[src/rtl/pipe_pkg.sv]
// Shared pipeline definitions: opcode constants, hazard FSM state encoding, rt-usage helper.
// Latency: none (declarations only).
// Backpressure: not applicable.
package pipe_pkg;

    localparam logic [5:0] OP_RTYPE = 6'b000000;
    localparam logic [5:0] OP_LW    = 6'b100011;
    localparam logic [5:0] OP_SW    = 6'b101011;
    localparam logic [5:0] OP_BEQ   = 6'b000100;

    typedef enum logic [1:0] {
        RUN      = 2'd0,
        MEM_WAIT = 2'd1,
        HALT     = 2'd2
    } hz_state_t;

    // True when the instruction reads rt as a source operand. lw writes rt, so it
    // is excluded; unrecognised opcodes are assumed to read rs only.
    function automatic logic op_uses_rt(input logic [5:0] op);
        return (op == OP_RTYPE) || (op == OP_SW) || (op == OP_BEQ);
    endfunction

endpackage

[src/rtl/hazard_perf_cnt.sv]
// Saturating 32-bit event counter, one increment per cycle with inc high.
// Latency: count visible the cycle after the event.
// Backpressure: none; sticks at all-ones instead of wrapping.
module hazard_perf_cnt (
    input  logic        clk,
    input  logic        rst,
    input  logic        inc,
    output logic [31:0] cnt
);

    // Count events, holding at the maximum value once reached.
    always_ff @(posedge clk) begin
        if (rst) begin
            cnt <= '0;
        end else if (inc && (cnt != 32'hFFFF_FFFF)) begin
            cnt <= cnt + 32'd1;
        end
    end

endmodule

[src/rtl/hazard_ctrl.sv]
// MIPS 5-stage hazard controller: load-use stall, MEM-resolved branch flush, dmem-wait freeze (HAZARD_PERF_EN adds perf counters).
// Latency: control outputs are combinational from state and inputs; state/timeout update on the next edge.
// Backpressure: a pending dmem access freezes every stage; MAX_WAIT consecutive wait cycles latch a sticky timeout and halt.
module hazard_ctrl
    import pipe_pkg::*;
#(
    parameter int MAX_WAIT = 16,
    parameter int CNT_W    = 8
) (
    input  logic        clk,
    input  logic        rst,
    input  logic [5:0]  id_op,
    input  logic [4:0]  id_rs,
    input  logic [4:0]  id_rt,
    input  logic        ex_memread,
    input  logic [4:0]  ex_rt,
    input  logic        mem_branch_taken,
    input  logic        dmem_req,
    input  logic        dmem_ready,
    output logic        pc_write,
    output logic        ifid_write,
    output logic        pipe_write,
    output logic        ifid_flush,
    output logic        idex_bubble,
    output logic        exmem_flush,
    output logic        pc_src,
    output logic        mem_timeout
`ifdef HAZARD_PERF_EN
    ,
    output logic [31:0] perf_lu,
    output logic [31:0] perf_br,
    output logic [31:0] perf_wait
`endif
);

    hz_state_t          state;
    hz_state_t          nxt_state;
    logic [CNT_W-1:0]   wait_cnt;
    logic               lu;
    logic               run_rules;
    logic               cnt_load;
    logic               cnt_inc;
    logic               set_timeout;

    // Load-use: the load in EX writes a register the ID instruction reads. $0 never hazards.
    assign lu = ex_memread && (ex_rt != 5'd0) &&
                ((ex_rt == id_rs) || (op_uses_rt(id_op) && (ex_rt == id_rt)));

    // Next-state and enable/flush decode; branch outranks load-use whenever the pipe can move.
    always_comb begin
        nxt_state   = state;
        pc_write    = 1'b1;
        ifid_write  = 1'b1;
        pipe_write  = 1'b1;
        ifid_flush  = 1'b0;
        idex_bubble = 1'b0;
        exmem_flush = 1'b0;
        pc_src      = 1'b0;
        run_rules   = 1'b0;
        cnt_load    = 1'b0;
        cnt_inc     = 1'b0;
        set_timeout = 1'b0;
        case (state)
            RUN: begin
                if (dmem_req && !dmem_ready) begin
                    pc_write   = 1'b0;
                    ifid_write = 1'b0;
                    pipe_write = 1'b0;
                    cnt_load   = 1'b1;
                    nxt_state  = MEM_WAIT;
                end else begin
                    run_rules = 1'b1;
                end
            end
            MEM_WAIT: begin
                if (!dmem_ready) begin
                    pc_write   = 1'b0;
                    ifid_write = 1'b0;
                    pipe_write = 1'b0;
                    if (wait_cnt == CNT_W'(MAX_WAIT)) begin
                        nxt_state   = HALT;
                        set_timeout = 1'b1;
                    end else begin
                        cnt_inc = 1'b1;
                    end
                end else begin
                    // Access completes: resume and resolve hazards in this same cycle.
                    nxt_state = RUN;
                    run_rules = 1'b1;
                end
            end
            default: begin
                // HALT (and any illegal encoding): everything frozen until reset.
                pc_write   = 1'b0;
                ifid_write = 1'b0;
                pipe_write = 1'b0;
            end
        endcase
        if (run_rules) begin
            if (mem_branch_taken) begin
                pc_src      = 1'b1;
                ifid_flush  = 1'b1;
                idex_bubble = 1'b1;
                exmem_flush = 1'b1;
            end else if (lu) begin
                pc_write    = 1'b0;
                ifid_write  = 1'b0;
                idex_bubble = 1'b1;
            end
        end
    end

    // FSM state, saturating wait counter and sticky timeout flag.
    always_ff @(posedge clk) begin
        if (rst) begin
            state       <= RUN;
            wait_cnt    <= '0;
            mem_timeout <= 1'b0;
        end else begin
            state <= nxt_state;
            if (cnt_load) begin
                wait_cnt <= CNT_W'(1);
            end else if (cnt_inc && (wait_cnt != {CNT_W{1'b1}})) begin
                wait_cnt <= wait_cnt + CNT_W'(1);
            end
            if (set_timeout) begin
                mem_timeout <= 1'b1;
            end
        end
    end

`ifdef HAZARD_PERF_EN
    logic perf_inc_lu;
    logic perf_inc_br;
    logic perf_inc_wait;

    assign perf_inc_lu   = run_rules && !mem_branch_taken && lu;
    assign perf_inc_br   = run_rules && mem_branch_taken;
    assign perf_inc_wait = cnt_load || ((state == MEM_WAIT) && !dmem_ready);

    hazard_perf_cnt u_cnt_lu (
        .clk (clk),
        .rst (rst),
        .inc (perf_inc_lu),
        .cnt (perf_lu)
    );

    hazard_perf_cnt u_cnt_br (
        .clk (clk),
        .rst (rst),
        .inc (perf_inc_br),
        .cnt (perf_br)
    );

    hazard_perf_cnt u_cnt_wait (
        .clk (clk),
        .rst (rst),
        .inc (perf_inc_wait),
        .cnt (perf_wait)
    );
`endif

endmodule

[config.mk]
export PLATFORM = asap7
export DESIGN_NAME = hazard_ctrl
export DESIGN_NICKNAME = d
export VERILOG_FILES = /design/src/rtl/pipe_pkg.sv /design/src/rtl/hazard_perf_cnt.sv /design/src/rtl/hazard_ctrl.sv
export SDC_FILE = /design/constraint.sdc
export NUM_CORES = 1
export LEC_CHECK = 0
export BUFFER_PORTS_ARGS = -buffer_cell BUFx2_ASAP7_75t_R
export CORE_MARGIN = 0.5
export CORE_UTILIZATION = 50
export CORNER = BC
export CTS_BUF_LIST = BUFx4_ASAP7_75t_R
export DETAILED_ROUTE_END_ITERATION = 7
export GPL_ROUTABILITY_DRIVEN = 0
export GPL_TIMING_DRIVEN = 0
export PLACE_DENSITY_LB_ADDON = 0.05
export RECOVER_POWER = 100
export SYNTH_ARGS = -nofsm -noshare
export SYNTH_HDL_FRONTEND = slang
export SYNTH_SLANG_ARGS = --single-unit
[constraint.sdc]
# times in ps, capacitances in fF
create_clock -name clk -period 530 [get_ports clk]
set_clock_uncertainty 10 [all_clocks]
set_input_delay 106 -clock clk [delete_from_list [all_inputs] [get_ports clk]]
set_output_delay 106 -clock clk [all_outputs]
set_load 1 [all_outputs]
Yosys cells after proc, flatten, opt, wreduce, memory -nomap -nowiden
Index checks and enable logic that the tools add are counted.
Word-level totals
  bits in registers: 11
Cells by class
  muxes and demuxes: 25
  reduce and logical (&&, ||, !) cells: 16
  add/subtract/negate cells: 1
  equality and inequality tests: 9
Operators with widths (number)
  $mux W1: 20
  $eq A5 B5 Y1: 2
  $add A8 B1 Y8 const B: 1
  $eq A8 B5 Y1 const B: 1
  $ne A8 B8 Y1 const B: 1
  $eq A6 B3 Y1 const B: 1
  $eq A6 B6 Y1 const B: 1
  $logic_not A6 Y1: 1
  $mux W2: 3
  $logic_and A1 B1 Y1: 5
  $reduce_bool A5 Y1: 1
  $pmux W2 S2: 1
  $reduce_bool A2 Y1: 2
  $logic_or A1 B1 Y1: 3
  $ne A3 B3 Y1 const B: 1
  $reduce_and A3 Y1: 1
  $eq A2 B1 Y1 const B: 1
  $logic_not A2 Y1: 1
  $ne A2 B2 Y1 const B: 1
  $pmux W1 S2: 1
  $reduce_or A2 Y1: 1
  $logic_not A1 Y1: 1

Depth between registers and ports, before layout
Gate-level depths: netlist (run 1).
  depth in word-level cells: 9
  depth in mapped cells: 6

Worst setup path after synthesis (run 1)
No wires, ideal clock.
  path kind: input-to-output
  start: input port id_rt[3]
  end: output port pc_write
  required time: 414.0 ps
  path buffers: 1
  setup slack: 198.4 ps
  stages on the path: 6
  arrival: 215.6 ps
  cells stage by stage: XNOR2x2 -> AND4x1 -> OA211x2 -> OA211x2 -> AOI21x1 -> BUFx2
On the way
  longest elaborated chain between the ends: 7
RTL lines
  from (decl): RTL line hazard_ctrl.sv:14  | input logic [4:0] id_rt,
  $eq A5 B5 Y1: RTL line hazard_ctrl.sv:47  | ((ex_rt == id_rs) || (op_uses_rt(id_op) && (ex_rt == id_rt)));
  $logic_and A1 B1 Y1: RTL line hazard_ctrl.sv:47
  $logic_or A1 B1 Y1: RTL line hazard_ctrl.sv:47
  $logic_and A1 B1 Y1: RTL line hazard_ctrl.sv:46  | assign lu = ex_memread && (ex_rt != 5'd0) &&
  $mux W1 (3 in series)
  to (decl): RTL line hazard_ctrl.sv:20  | output logic pc_write,
Every way passes these cells.

Final worst setup path (run 1)
  start: input port ex_rt[3]
  end: output port pc_write
On the way
  longest elaborated chain between the ends: 7
  elaborated cells between the ends (all ways): 10
  those cells by class: 2 x eq/ne; 3 x mux; 5 x reduce/logical
RTL lines
  from (decl): RTL line hazard_ctrl.sv:16  | input logic [4:0] ex_rt,
  $eq A5 B5 Y1: RTL line hazard_ctrl.sv:47
  $logic_and A1 B1 Y1: RTL line hazard_ctrl.sv:47
  $logic_or A1 B1 Y1: RTL line hazard_ctrl.sv:47
  $logic_and A1 B1 Y1 *: RTL line hazard_ctrl.sv:46
  $mux W1 *: RTL line hazard_ctrl.sv:105  | end else if (lu) begin
  $mux W1 *: RTL line hazard_ctrl.sv:100  | if (mem_branch_taken) begin
  $mux W1 *: RTL line hazard_ctrl.sv:99  | if (run_rules) begin
Every way passes the cells marked *; elsewhere a longest branch is shown, timed or not.

==> metrics, run 1 <==
outcome=finished, final reports clean; uppermost layer routed=M5; top cells by area, synth=DFFHQNx1_ASAP7_75t_R (28%), XNOR2x2_ASAP7_75t_R (14%), INVx1_ASAP7_75t_R (5.6%); synthesized instance count=95; Hold WC Path Type=register to register; number of buffers added by the clock tree synthesis step=3; Die Footprint=33.9 um^2; RSZ-0062 raised after global routing=no; reported max-cap violation count=0; critical path class=input port to output port; Layout area overhead=31.8%; M3 layer wire length in the routed design=109 um; total negative slack for setup checks=0 ps; vias in the first global route=988; clock tree from TritonCTS=built; total wirelength of the detailed-routed design=214 um; GR Util All Layers=8.11%; kind of capture point of the worst setup path=output port; insertion delay of the later-clocked pin in the worst-skew pair=36 ps; clock buffer depth=2; port buffer count=33; GR Overflow Total=0; number of nets in the layout=160; hold buffer count at CTS=0; HPWL after DPL=185 um; share of the yosys chip area belonging to registers=27.6%; iteration-0 DRC count of the detailed router=12; maximum fanout encountered on the critical timing path=3; routed vias/inst=5.75; Async S/R FF share, synth=0%; proportion of layout cells with a drive suffix above 1=50.0%; Area after DPL=15.0 um^2; peak per-stage delay on the critical path=26 ps; Rel. slew slack=85.7%; TritonRoute pass-1 iters=2; worst voltage drop across the vdd grid=1930 uV; data arrival at the endpoint of the critical path=248 ps; Worst Tran Pin Value=45.7 ps; clk sinks=11; global-route wire length before repair=345 um; Final Instance Area=15.3 um^2; cell mode on critical path=BUFx2_ASAP7_75t_R; peak clock frequency supported by timing=2.74 GHz; data required time at the worst endpoint=414 ps; top-count cell post-synth=INVx1_ASAP7_75t_R; Cell variety after synth=27; cell at the slowest stage of the critical path=OA211x2_ASAP7_75t_R; Pwr per Cell Area=5280 nW/um^2; top cells by instance count after synthesis=INVx1_ASAP7_75t_R (15), DFFHQNx1_ASAP7_75t_R (11), XNOR2x2_ASAP7_75t_R (10), OR3x1_ASAP7_75t_R (6); y dimension of the die=5.82 um; layout filler cell count=121; post-CTS setup buffer count=0; cell type contributing the most total cell area after synthesis=DFFHQNx1_ASAP7_75t_R; Layout Utilization=70.3%; most used flip-flop cell after synthesis=DFFHQNx1_ASAP7_75t_R; minimum setup slack among reg-to-reg paths=326 ps; Routed Antenna Nets=0; nets in the synthesized netlist=122; cell area after technology mapping=11.6 um^2; worst-case setup slack after placement=166 ps; count of final max-slew check failures=0; synthesized area per cell=0.122 um^2; CTS HTree Levels=1; Chip Width=5.82 um; final setup slack of the worst path=166 ps; count of antenna diodes in the layout=0; Final Critical Period=364 ps; period utilisation layout=68.7%; average wire per standard cell=1.29 um; Yosys reg bits=11; clock root buffer=BUFx4_ASAP7_75t_R; Resized Gates After CTS=0; Clock Pin Slew Worst Setup and Hold Paths=12 ps; routed length on M2=73 um; kind of start point of the critical path=input port; initial core utilization=53.3%; area share of the largest cell type after synthesis=27.6%; warnings from Yosys=1; Post-route DRC=0; pin count of the biggest net entering global routing=8; cells along the critical path=BUFx2, XNOR2x2, AND4x1, OA211x2, OA211x2, AOI21x1, BUFx2, BUFx2; final setup vio count=0; Boundary Pins=35; WL M4=19 um; count of final hold-check violations=0; Row Count=17; routed vias=954; CORE AREA=21.8 um^2; reported leakage power=9.66 nW
-- stage by stage --
| step | hold WS [ps] | power (mW) | std cells |
|---|---|---|---|
| finish | 26.5 | 0.0810 | 166 |
| global placement | 26.1 | 0.0533 | 162 |
| global route | 28.0 | 0.0828 | 166 |
| detailed placement | 26.5 | 0.0536 | 162 |
| CTS | 26.8 | 0.0817 | 166 |
| floorplan | 25.2 | 0.0459 | 95 |
-- power breakdown --
| group | switching (mW) | leakage (nW) | total (mW) | internal [mW] |
|---|---|---|---|---|
| sequential | 0.000324 | 1.81 | 0.0323 | 0.0320 |
| combinational | 0.00795 | 7.55 | 0.0199 | 0.0120 |
| clock | 0.0109 | 0.304 | 0.0288 | 0.0179 |
| total | 0.0192 | 9.66 | 0.0810 | 0.0619 |
-- cell type report --
cell class	count	area, um^2	area share [%]
multi-input cells	64	7.30	47.6
flip-flops and latches	11	3.21	20.9
repair buffers	33	2.41	15.7
well taps	34	0.991	6.46
inverters	15	0.656	4.28
clock buffers	4	0.408	2.66
plain buffers	5	0.365	2.38
-- cells by family (layout without fill, tap and decap cells) --
kind of cell | Yosys count | after routing | share of synthesized area, %
compound gates | 17 | 17 | 16.2
xor+xnor | 11 | 11 | 15.2
buf+inv | 20 | 57 | 9.40
flops | 11 | 11 | 27.6
simple gates | 36 | 36 | 31.7
-- worst max-delay path: cells and delay by family --
kind | cells | cell delay, ps
buffers and inverters | 3 | 41
AOI/OAI and AO/OA | 3 | 62
xor gates and xnor gates | 1 | 25
and+or+nand+nor | 1 | 12
-- per-layer routing --
| metal | vias up | track usage [%] |
|---|---|---|
| M7 | - | 0 |
| M6 | 0 | 0 |
| M5 | 0 | 4.00 |
| M4 | 26 | 4.13 |
| M3 | 69 | 16.3 |
| M2 | 460 | 15.4 |
| M1 | 399 | - |
-- path summary, 6_finish.rpt --
kind | from | to | cells past startpoint
worst max-delay path | ex_rt[3] | pc_write | 8
worst min-delay path | mem_timeout | mem_timeout | 1
worst max register to register | wait_cnt[0] | wait_cnt[0] | 6
worst min register to register | mem_timeout | mem_timeout | 1
-- sequential cells by signal (all words and copies together), names as in the netlist --
name and count:
wait_cnt 8, state 2, mem_timeout 1
-- layout by cell type, fill, tap and decap left out, drive strengths merged, types with 4 or more instances in the layout --
master / count
BUF: 42
OR3: 6
XNOR2: 10
AO21: 5
INV: 15
AND3: 6
DFFHQN: 11
OA211: 4
NAND2: 5
(Power assumes the default switching activity.)
==> inputs of run 2 (changes only) <==
ABC_AREA = 1   (was unset)
clock period = 340 ps   (was 530 ps; I/O delays follow)
==> run 2 against run 1 <==
Combinational power grew 110%. Largest cell class unchanged. Final cell count is 29% higher. Flip-flop and latch count did not move. Design area is 22% higher. Critical path depth is 2 higher. Synthesized cell count increased by 44%.
==> metrics, run 2 <==
outcome=finished, final reports clean; worst voltage drop across the vdd grid=3820 uV (+98%); peak clock frequency supported by timing=3.67 GHz; number of buffers added by the clock tree synthesis step=3 (unchanged); cell at the slowest stage of the critical path=XOR2x2_ASAP7_75t_R; worst-case setup slack after placement=65.9 ps (-100 ps); nets in the synthesized netlist=164 (+34%); CP startpoint=ex_rt[0]; Area after DPL=18.4 um^2 (+22%); Layout Utilization=64.4% (-5.9 points); most used flip-flop cell after synthesis=DFFHQNx1_ASAP7_75t_R; cells along the critical path=BUFx2, XOR2x2, NOR2x1, INVx1, NOR2x1, NAND2x1, AOI21x1, AOI21x1, BUFx2, BUFx2; number of flip-flops under the largest register name=8 (unchanged); CTS HTree Levels=1 (unchanged); Chip Width=6.45 um (+11%); launch instance of the worst register-to-register path=wait_cnt[6]; average wire per standard cell=1.06 um (-18%); clock buffer depth=2 (unchanged); top-count cell post-synth=INVx1_ASAP7_75t_R; Fin Hold WS=26.4 ps (-0.105 ps); proportion of power drawn by the clock network=32.7% (-2.9 points); share of the yosys chip area belonging to registers=21.6% (-5.9 points); switching power summed over all nets=38.5 uW (+100%); warnings from Yosys=1 (unchanged); global-route wire length before repair=428 um (+24%); critical path class=input port to output port; cell area after technology mapping=14.8 um^2 (+27%); clock tree from TritonCTS=built; kind of start point of the critical path=input port; Final Critical Period=273 ps; Pint=99.2 uW (+60%); total wirelength of the detailed-routed design=227 um (+6.1%); Async S/R FF share, synth=0% (unchanged); reported max-cap violation count=0 (unchanged); reported leakage power=11.1 nW (+15%); y dimension of the die=6.45 um (+11%); data arrival at the endpoint of the critical path=195 ps (-54 ps); Cell variety after synth=22 (-19%); Pwr per Cell Area=7340 nW/um^2 (+39%); maximum fanout encountered on the critical timing path=3 (unchanged); Rel. slew slack=81.7% (-4.0 points); initial core utilization=50.9% (-2.5 points); GR Util All Layers=7.81% (-0.30 points); final setup slack of the worst path=67.3 ps (-98.3 ps); Layout area overhead=26.6%; proportion of layout cells with a drive suffix above 1=36.8% (-13 points); cell type contributing the most total cell area after synthesis=DFFHQNx1_ASAP7_75t_R; clock root buffer=BUFx4_ASAP7_75t_R; Row Count=20 (+3); proportion of total power due to net switching=28.0% (+4.3 points); Total Power Consumption=138 uW (+70%); hold buffer count at CTS=0 (unchanged); count of final max-slew check failures=0 (unchanged); capture instance of the worst register-to-register path=wait_cnt[6]; final setup vio count=0 (unchanged); combinational cell fraction of total power=30.5% (+5.9 points); cell total after placement=210 (+30%); Resized Gates After CTS=0 (unchanged); count of final hold-check violations=0 (unchanged); GR Overflow Total=0 (unchanged); number of cells on the worst reg-to-reg path=8 (+2); Clock Pin Slew Worst Setup and Hold Paths=12 ps (about the same); clk sinks=11 (unchanged); HPWL after DPL=202 um (+8.9%); routed vias=1114 (+17%); kind of capture point of the worst setup path=output port; pin count of the biggest net entering global routing=10 (+2); sequential cell fraction of total power=36.7% (-3.1 points); top cells by instance count after synthesis=INVx1_ASAP7_75t_R (28), NOR2x1_ASAP7_75t_R (20), AOI21x1_ASAP7_75t_R (15), DFFHQNx1_ASAP7_75t_R (11), NAND2x1_ASAP7_75t_R (11); cell mode on critical path=BUFx2_ASAP7_75t_R; crit path to=pc_write; total negative slack for setup checks=0 ps (unchanged); Yosys reg bits=11 (unchanged); Die Footprint=41.5 um^2 (+23%); Post-route DRC=0 (unchanged); number of nets in the layout=202 (+26%); Hold WC Path Type=register to register; Boundary Pins=35 (unchanged); peak per-stage delay on the critical path=24 ps (about the same); registers with the most flip-flops=wait_cnt (8), state (2), mem_timeout (1); iteration-0 DRC count of the detailed router=21 (+9); non-filler cells, final=214 (+29%); largest register by flop count=wait_cnt; commonest cells after routing, fill and taps aside=BUFx2_ASAP7_75t_R (37), INVx1_ASAP7_75t_R (30), NOR2x1_ASAP7_75t_R (20); area share of the largest cell type after synthesis=21.6% (-5.9 points); insertion delay of the later-clocked pin in the worst-skew pair=36 ps (about the same); Routed Antenna Nets=0 (unchanged); CORE AREA=29.2 um^2 (+34%); vias in the first global route=1138 (+15%); period utilisation layout=80.2%; Worst Tran Pin Value=58.5 ps (+12.7 ps); most frequent standard cell in the layout excluding fill and tap cells=BUFx2_ASAP7_75t_R; top cells by area, synth=DFFHQNx1_ASAP7_75t_R (22%), NOR2x1_ASAP7_75t_R (12%), AOI21x1_ASAP7_75t_R (12%); count of antenna diodes in the layout=0 (unchanged); data required time at the worst endpoint=262 ps (-152 ps); minimum setup slack among reg-to-reg paths=160 ps (-166 ps); RSZ-0062 raised after global routing=no; synthesized area per cell=0.108 um^2 (-12%); Final Instance Area=18.8 um^2 (+22%); post-CTS setup buffer count=0 (unchanged); synthesized instance count=137 (+44%); TritonRoute pass-1 iters=2 (unchanged); routed vias/inst=5.21 (-9.4%); port buffer count=33 (unchanged)
## run 2: cell types whose count changed after synthesis, sizes merged, moves of 6 or more
cell,before,now
NOR2,3,21
INV,15,30
AOI21,3,15
XNOR2,10,2
NAND2,5,11
OR3,6,0
XOR2,1,7
## run 2: how the worst min path moves through the flow
| stage | start | endpoint | slack (ps) | depth (start not counted) |
|---|---|---|---|---|
| detailed placement | mem_timeout | mem_timeout | 26 | 1 |
| global route | mem_timeout | mem_timeout | 28 | 1 |
| finish | mem_timeout | mem_timeout | 26 | 1 |
| floorplan | mem_timeout | mem_timeout | 25 | 1 |
| CTS | mem_timeout | mem_timeout | 27 | 1 |
| global placement | mem_timeout | mem_timeout | 26 | 1 |
## run 2: power groups by stage
stage / sequential [mW] / combinational, mW / clock [mW]
floorplan: 0.0520 / 0.0287 / 0
global placement: 0.0521 / 0.0418 / 0
detailed placement: 0.0521 / 0.0424 / 0
CTS: 0.0506 / 0.0424 / 0.0456
global route: 0.0506 / 0.0441 / 0.0472
finish: 0.0506 / 0.0421 / 0.0451
## run 2: layout make-up
class                   instances  area (um^2)
flip-flops and latches         11         3.21
well taps                      40         1.17
repair buffers                 33         2.41
clock buffers                   4        0.408
plain buffers                   4        0.292
inverters                      30         1.31
fillers                       172         10.4
multi-input cells              92         9.99
## run 2: cell families after synthesis
group | Yosys count | share of synthesized area, %
buffers and inverters | 34 | 11.0
XOR/XNOR | 9 | 9.73
flip-flops | 11 | 21.6
AO/OA/AOI/OAI | 32 | 23.6
AND/OR/NAND/NOR | 51 | 34.0
## run 2: layer usage
layer | wire [um] | share of wire [%] | global-route usage (%)
M3 | 111 | 49 | 16.1
M2 | 89 | 39 | 16.5
M7 | 0 | 0 | 0
M5 | 7 | 3.1 | 1.77
M6 | 0 | 0 | 0
M4 | 17 | 7.5 | 3.85
## run 2: critical path: cells and delay by family
kind | cells | cell delay (ps)
buffers and inverters | 4 | 50
AND/OR/NAND/NOR | 3 | 32
XOR/XNOR | 1 | 24
AO/OA/AOI/OAI | 2 | 19
==> inputs of run 3 (changes only) <==
ABC_AREA = 0   (was 1)
CORE_UTILIZATION = 46   (was 50)
clock period = 220 ps   (was 340 ps; I/O delays follow)
==> run 3 against run 2 <==
The flow now finishes with violations (setup timing). Via count is 11% lower. Hold slack got worse by 17 ps. Register-to-register slack got worse by 140 ps. Final cell count decreased by 21%. Worst setup slack worse by 76 ps. Sequential share of layout area rose by 2.3 points. Global-route usage rose by 0.46 points. Largest cell class unchanged.
==> metrics, run 3 (same netlist as run 1, synthesis figures left out) <==
most frequent standard cell in the layout excluding fill and tap cells=BUFx2_ASAP7_75t_R; Layout area overhead=42.4%; HPWL after DPL=184 um (-8.9%); Pwr per Cell Area=12200 nW/um^2 (+66%); routed vias/inst=5.84 (+12%); kind of capture point of the worst setup path=output port; pin count of the biggest net entering global routing=8 (-2); initial core utilization=48.2% (-2.7 points); average wire per standard cell=1.35 um (+28%); total wirelength of the detailed-routed design=230 um (+1.3%); Chip Width=6.03 um (-6.5%); Final Instance Area=16.6 um^2 (-12%); Row Count=18 (-10%); critical path class=input port to output port; reported max-cap violation count=0 (unchanged); iteration-0 DRC count of the detailed router=11 (-48%); minimum setup slack among reg-to-reg paths=16 ps (-145 ps); proportion of layout cells with a drive suffix above 1=50.7% (+14 points); CORE AREA=24.1 um^2 (-17%); cell at the slowest stage of the critical path=OA211x2_ASAP7_75t_R; RSZ-0062 raised after global routing=yes; TritonRoute pass-1 iters=2 (unchanged); clk sinks=11 (unchanged); Boundary Pins=35 (unchanged); layout filler cell count=129 (-25%); failing checks=setup timing; count of final hold-check violations=0 (unchanged); count of final max-slew check failures=0 (unchanged); cells along the critical path=BUFx12f, XNOR2x2, AND4x1, OA211x2, OA211x2, AOI21x1, BUFx3, BUFx3; worst-case setup slack after placement=-18.1 ps (-84.0 ps); worst voltage drop across the vdd grid=5630 uV (+47%); commonest cells after routing, fill and taps aside=BUFx2_ASAP7_75t_R (26), INVx1_ASAP7_75t_R (15), DFFHQNx1_ASAP7_75t_R (11); GR Overflow Total=0 (unchanged); port buffer count=33 (unchanged); period utilisation layout=104%; data required time at the worst endpoint=166 ps (-96 ps); number of cells on the worst reg-to-reg path=6 (-2); global-route wire length before repair=374 um (-13%); capture instance of the worst register-to-register path=wait_cnt[0]; peak clock frequency supported by timing=4.37 GHz; reported leakage power=10.9 nW (-1.7%); Rel. slew slack=86.2% (+4.5 points); Area after DPL=15.1 um^2 (-18%); non-filler cells, final=170 (-21%); count of antenna diodes in the layout=0 (unchanged); clock root buffer=BUFx4_ASAP7_75t_R; footprint of the flip-flops and latches=3.21 um^2 (unchanged); Post-route DRC=0 (unchanged); vias in the first global route=1001 (-12%); Clock Pin Slew Worst Setup and Hold Paths=11 ps (about the same); final setup slack of the worst path=-9.00 ps (-76.3 ps); largest register by flop count=wait_cnt; GR Util All Layers=8.28% (+0.46 points); Die Footprint=36.3 um^2 (-12%); kind of start point of the critical path=input port; registers with the most flip-flops=wait_cnt (8), state (2), mem_timeout (1); cell total after placement=164 (-22%); routed vias=993 (-11%); y dimension of the die=6.03 um (-6.5%); outcome=complete, but fails checks; CP startpoint=ex_rt[3]; clock buffer depth=2 (unchanged); final setup vio count=2 (+2); CTS HTree Levels=1 (unchanged); number of nets in the layout=162 (-20%); maximum fanout encountered on the critical timing path=3 (unchanged); Final Critical Period=229 ps; Worst Hold Launch=rst; data arrival at the endpoint of the critical path=175 ps (-20 ps); Routed Antenna Nets=0 (unchanged); Worst Tran Pin Value=44.1 ps (-14.4 ps); clock tree from TritonCTS=built; number of buffers added by the clock tree synthesis step=3 (unchanged); launch instance of the worst register-to-register path=wait_cnt[0]; peak per-stage delay on the critical path=24 ps (about the same); number of flip-flops under the largest register name=8 (unchanged); area taken by multi-input logic gates=7.30 um^2 (-27%); insertion delay of the later-clocked pin in the worst-skew pair=36 ps (about the same); crit path to=pc_write; Hold WC Path Type=input port to register
-- run 3: cell type report --
cell class / instances / area share, %
repair buffers: 35 / 21.5
flip-flops and latches: 11 / 19.4
clock buffers: 4 / 2.46
plain buffers: 5 / 2.29
well taps: 36 / 6.34
inverters: 15 / 3.96
multi-input cells: 64 / 44.1
-- run 3: metal layers --
layer | wire length (um) | share of wire [%] | track usage, %
M2 | 78 | 34 | 15.8
M3 | 119 | 52 | 16.2
M4 | 17 | 7.4 | 4.31
M5 | 15 | 6.5 | 4.44
M6 | 0 | 0 | 0
M7 | 0 | 0 | 0
-- run 3: metrics by stage --
stage	utilization [%]	hold WS, ps	TNS (ps)	total power, mW
6_report	68.6	9.74	-12.2	0.202
5_1_grt	68.6	10.4	-22.5	0.207
4_1_cts	66.5	9.79	-11.7	0.200
3_5_place_dp	62.5	26.9	-35.5	0.129
3_3_place_gp	62.5	26.2	-33.5	0.128
2_1_floorplan	-	25.2	0	0.110
-- run 3: worst max-delay path, delay by kind of cell --
kind	cells	cell delay, ps
buffers and inverters	3	34
AO/OA/AOI/OAI	3	60
AND/OR/NAND/NOR	1	12
XOR/XNOR	1	23
-- run 3: repair_timing --
item,in CTS,in global routing
gates resized for setup,22,7
pin swaps,10,5
endpoints found under the setup margin,3,5
setup buffers,0,2
hold buffers,0,0
-- run 3: how the worst min path moves through the flow --
stage,endpoint,cells past startpoint
6_report,mem_timeout,2
3_5_place_dp,mem_timeout,1
2_1_floorplan,mem_timeout,1
5_1_grt,mem_timeout,2
4_1_cts,state[1],2
3_3_place_gp,mem_timeout,1
-- run 3: power breakdown --
part	internal, mW	switching [mW]	total [mW]	leakage, nW
Combinational	0.0367	0.0196	0.0563	8.82
Sequential	0.0770	0.000756	0.0778	1.81
Clock	0.0431	0.0250	0.0681	0.304
Total	0.157	0.0453	0.202	10.9
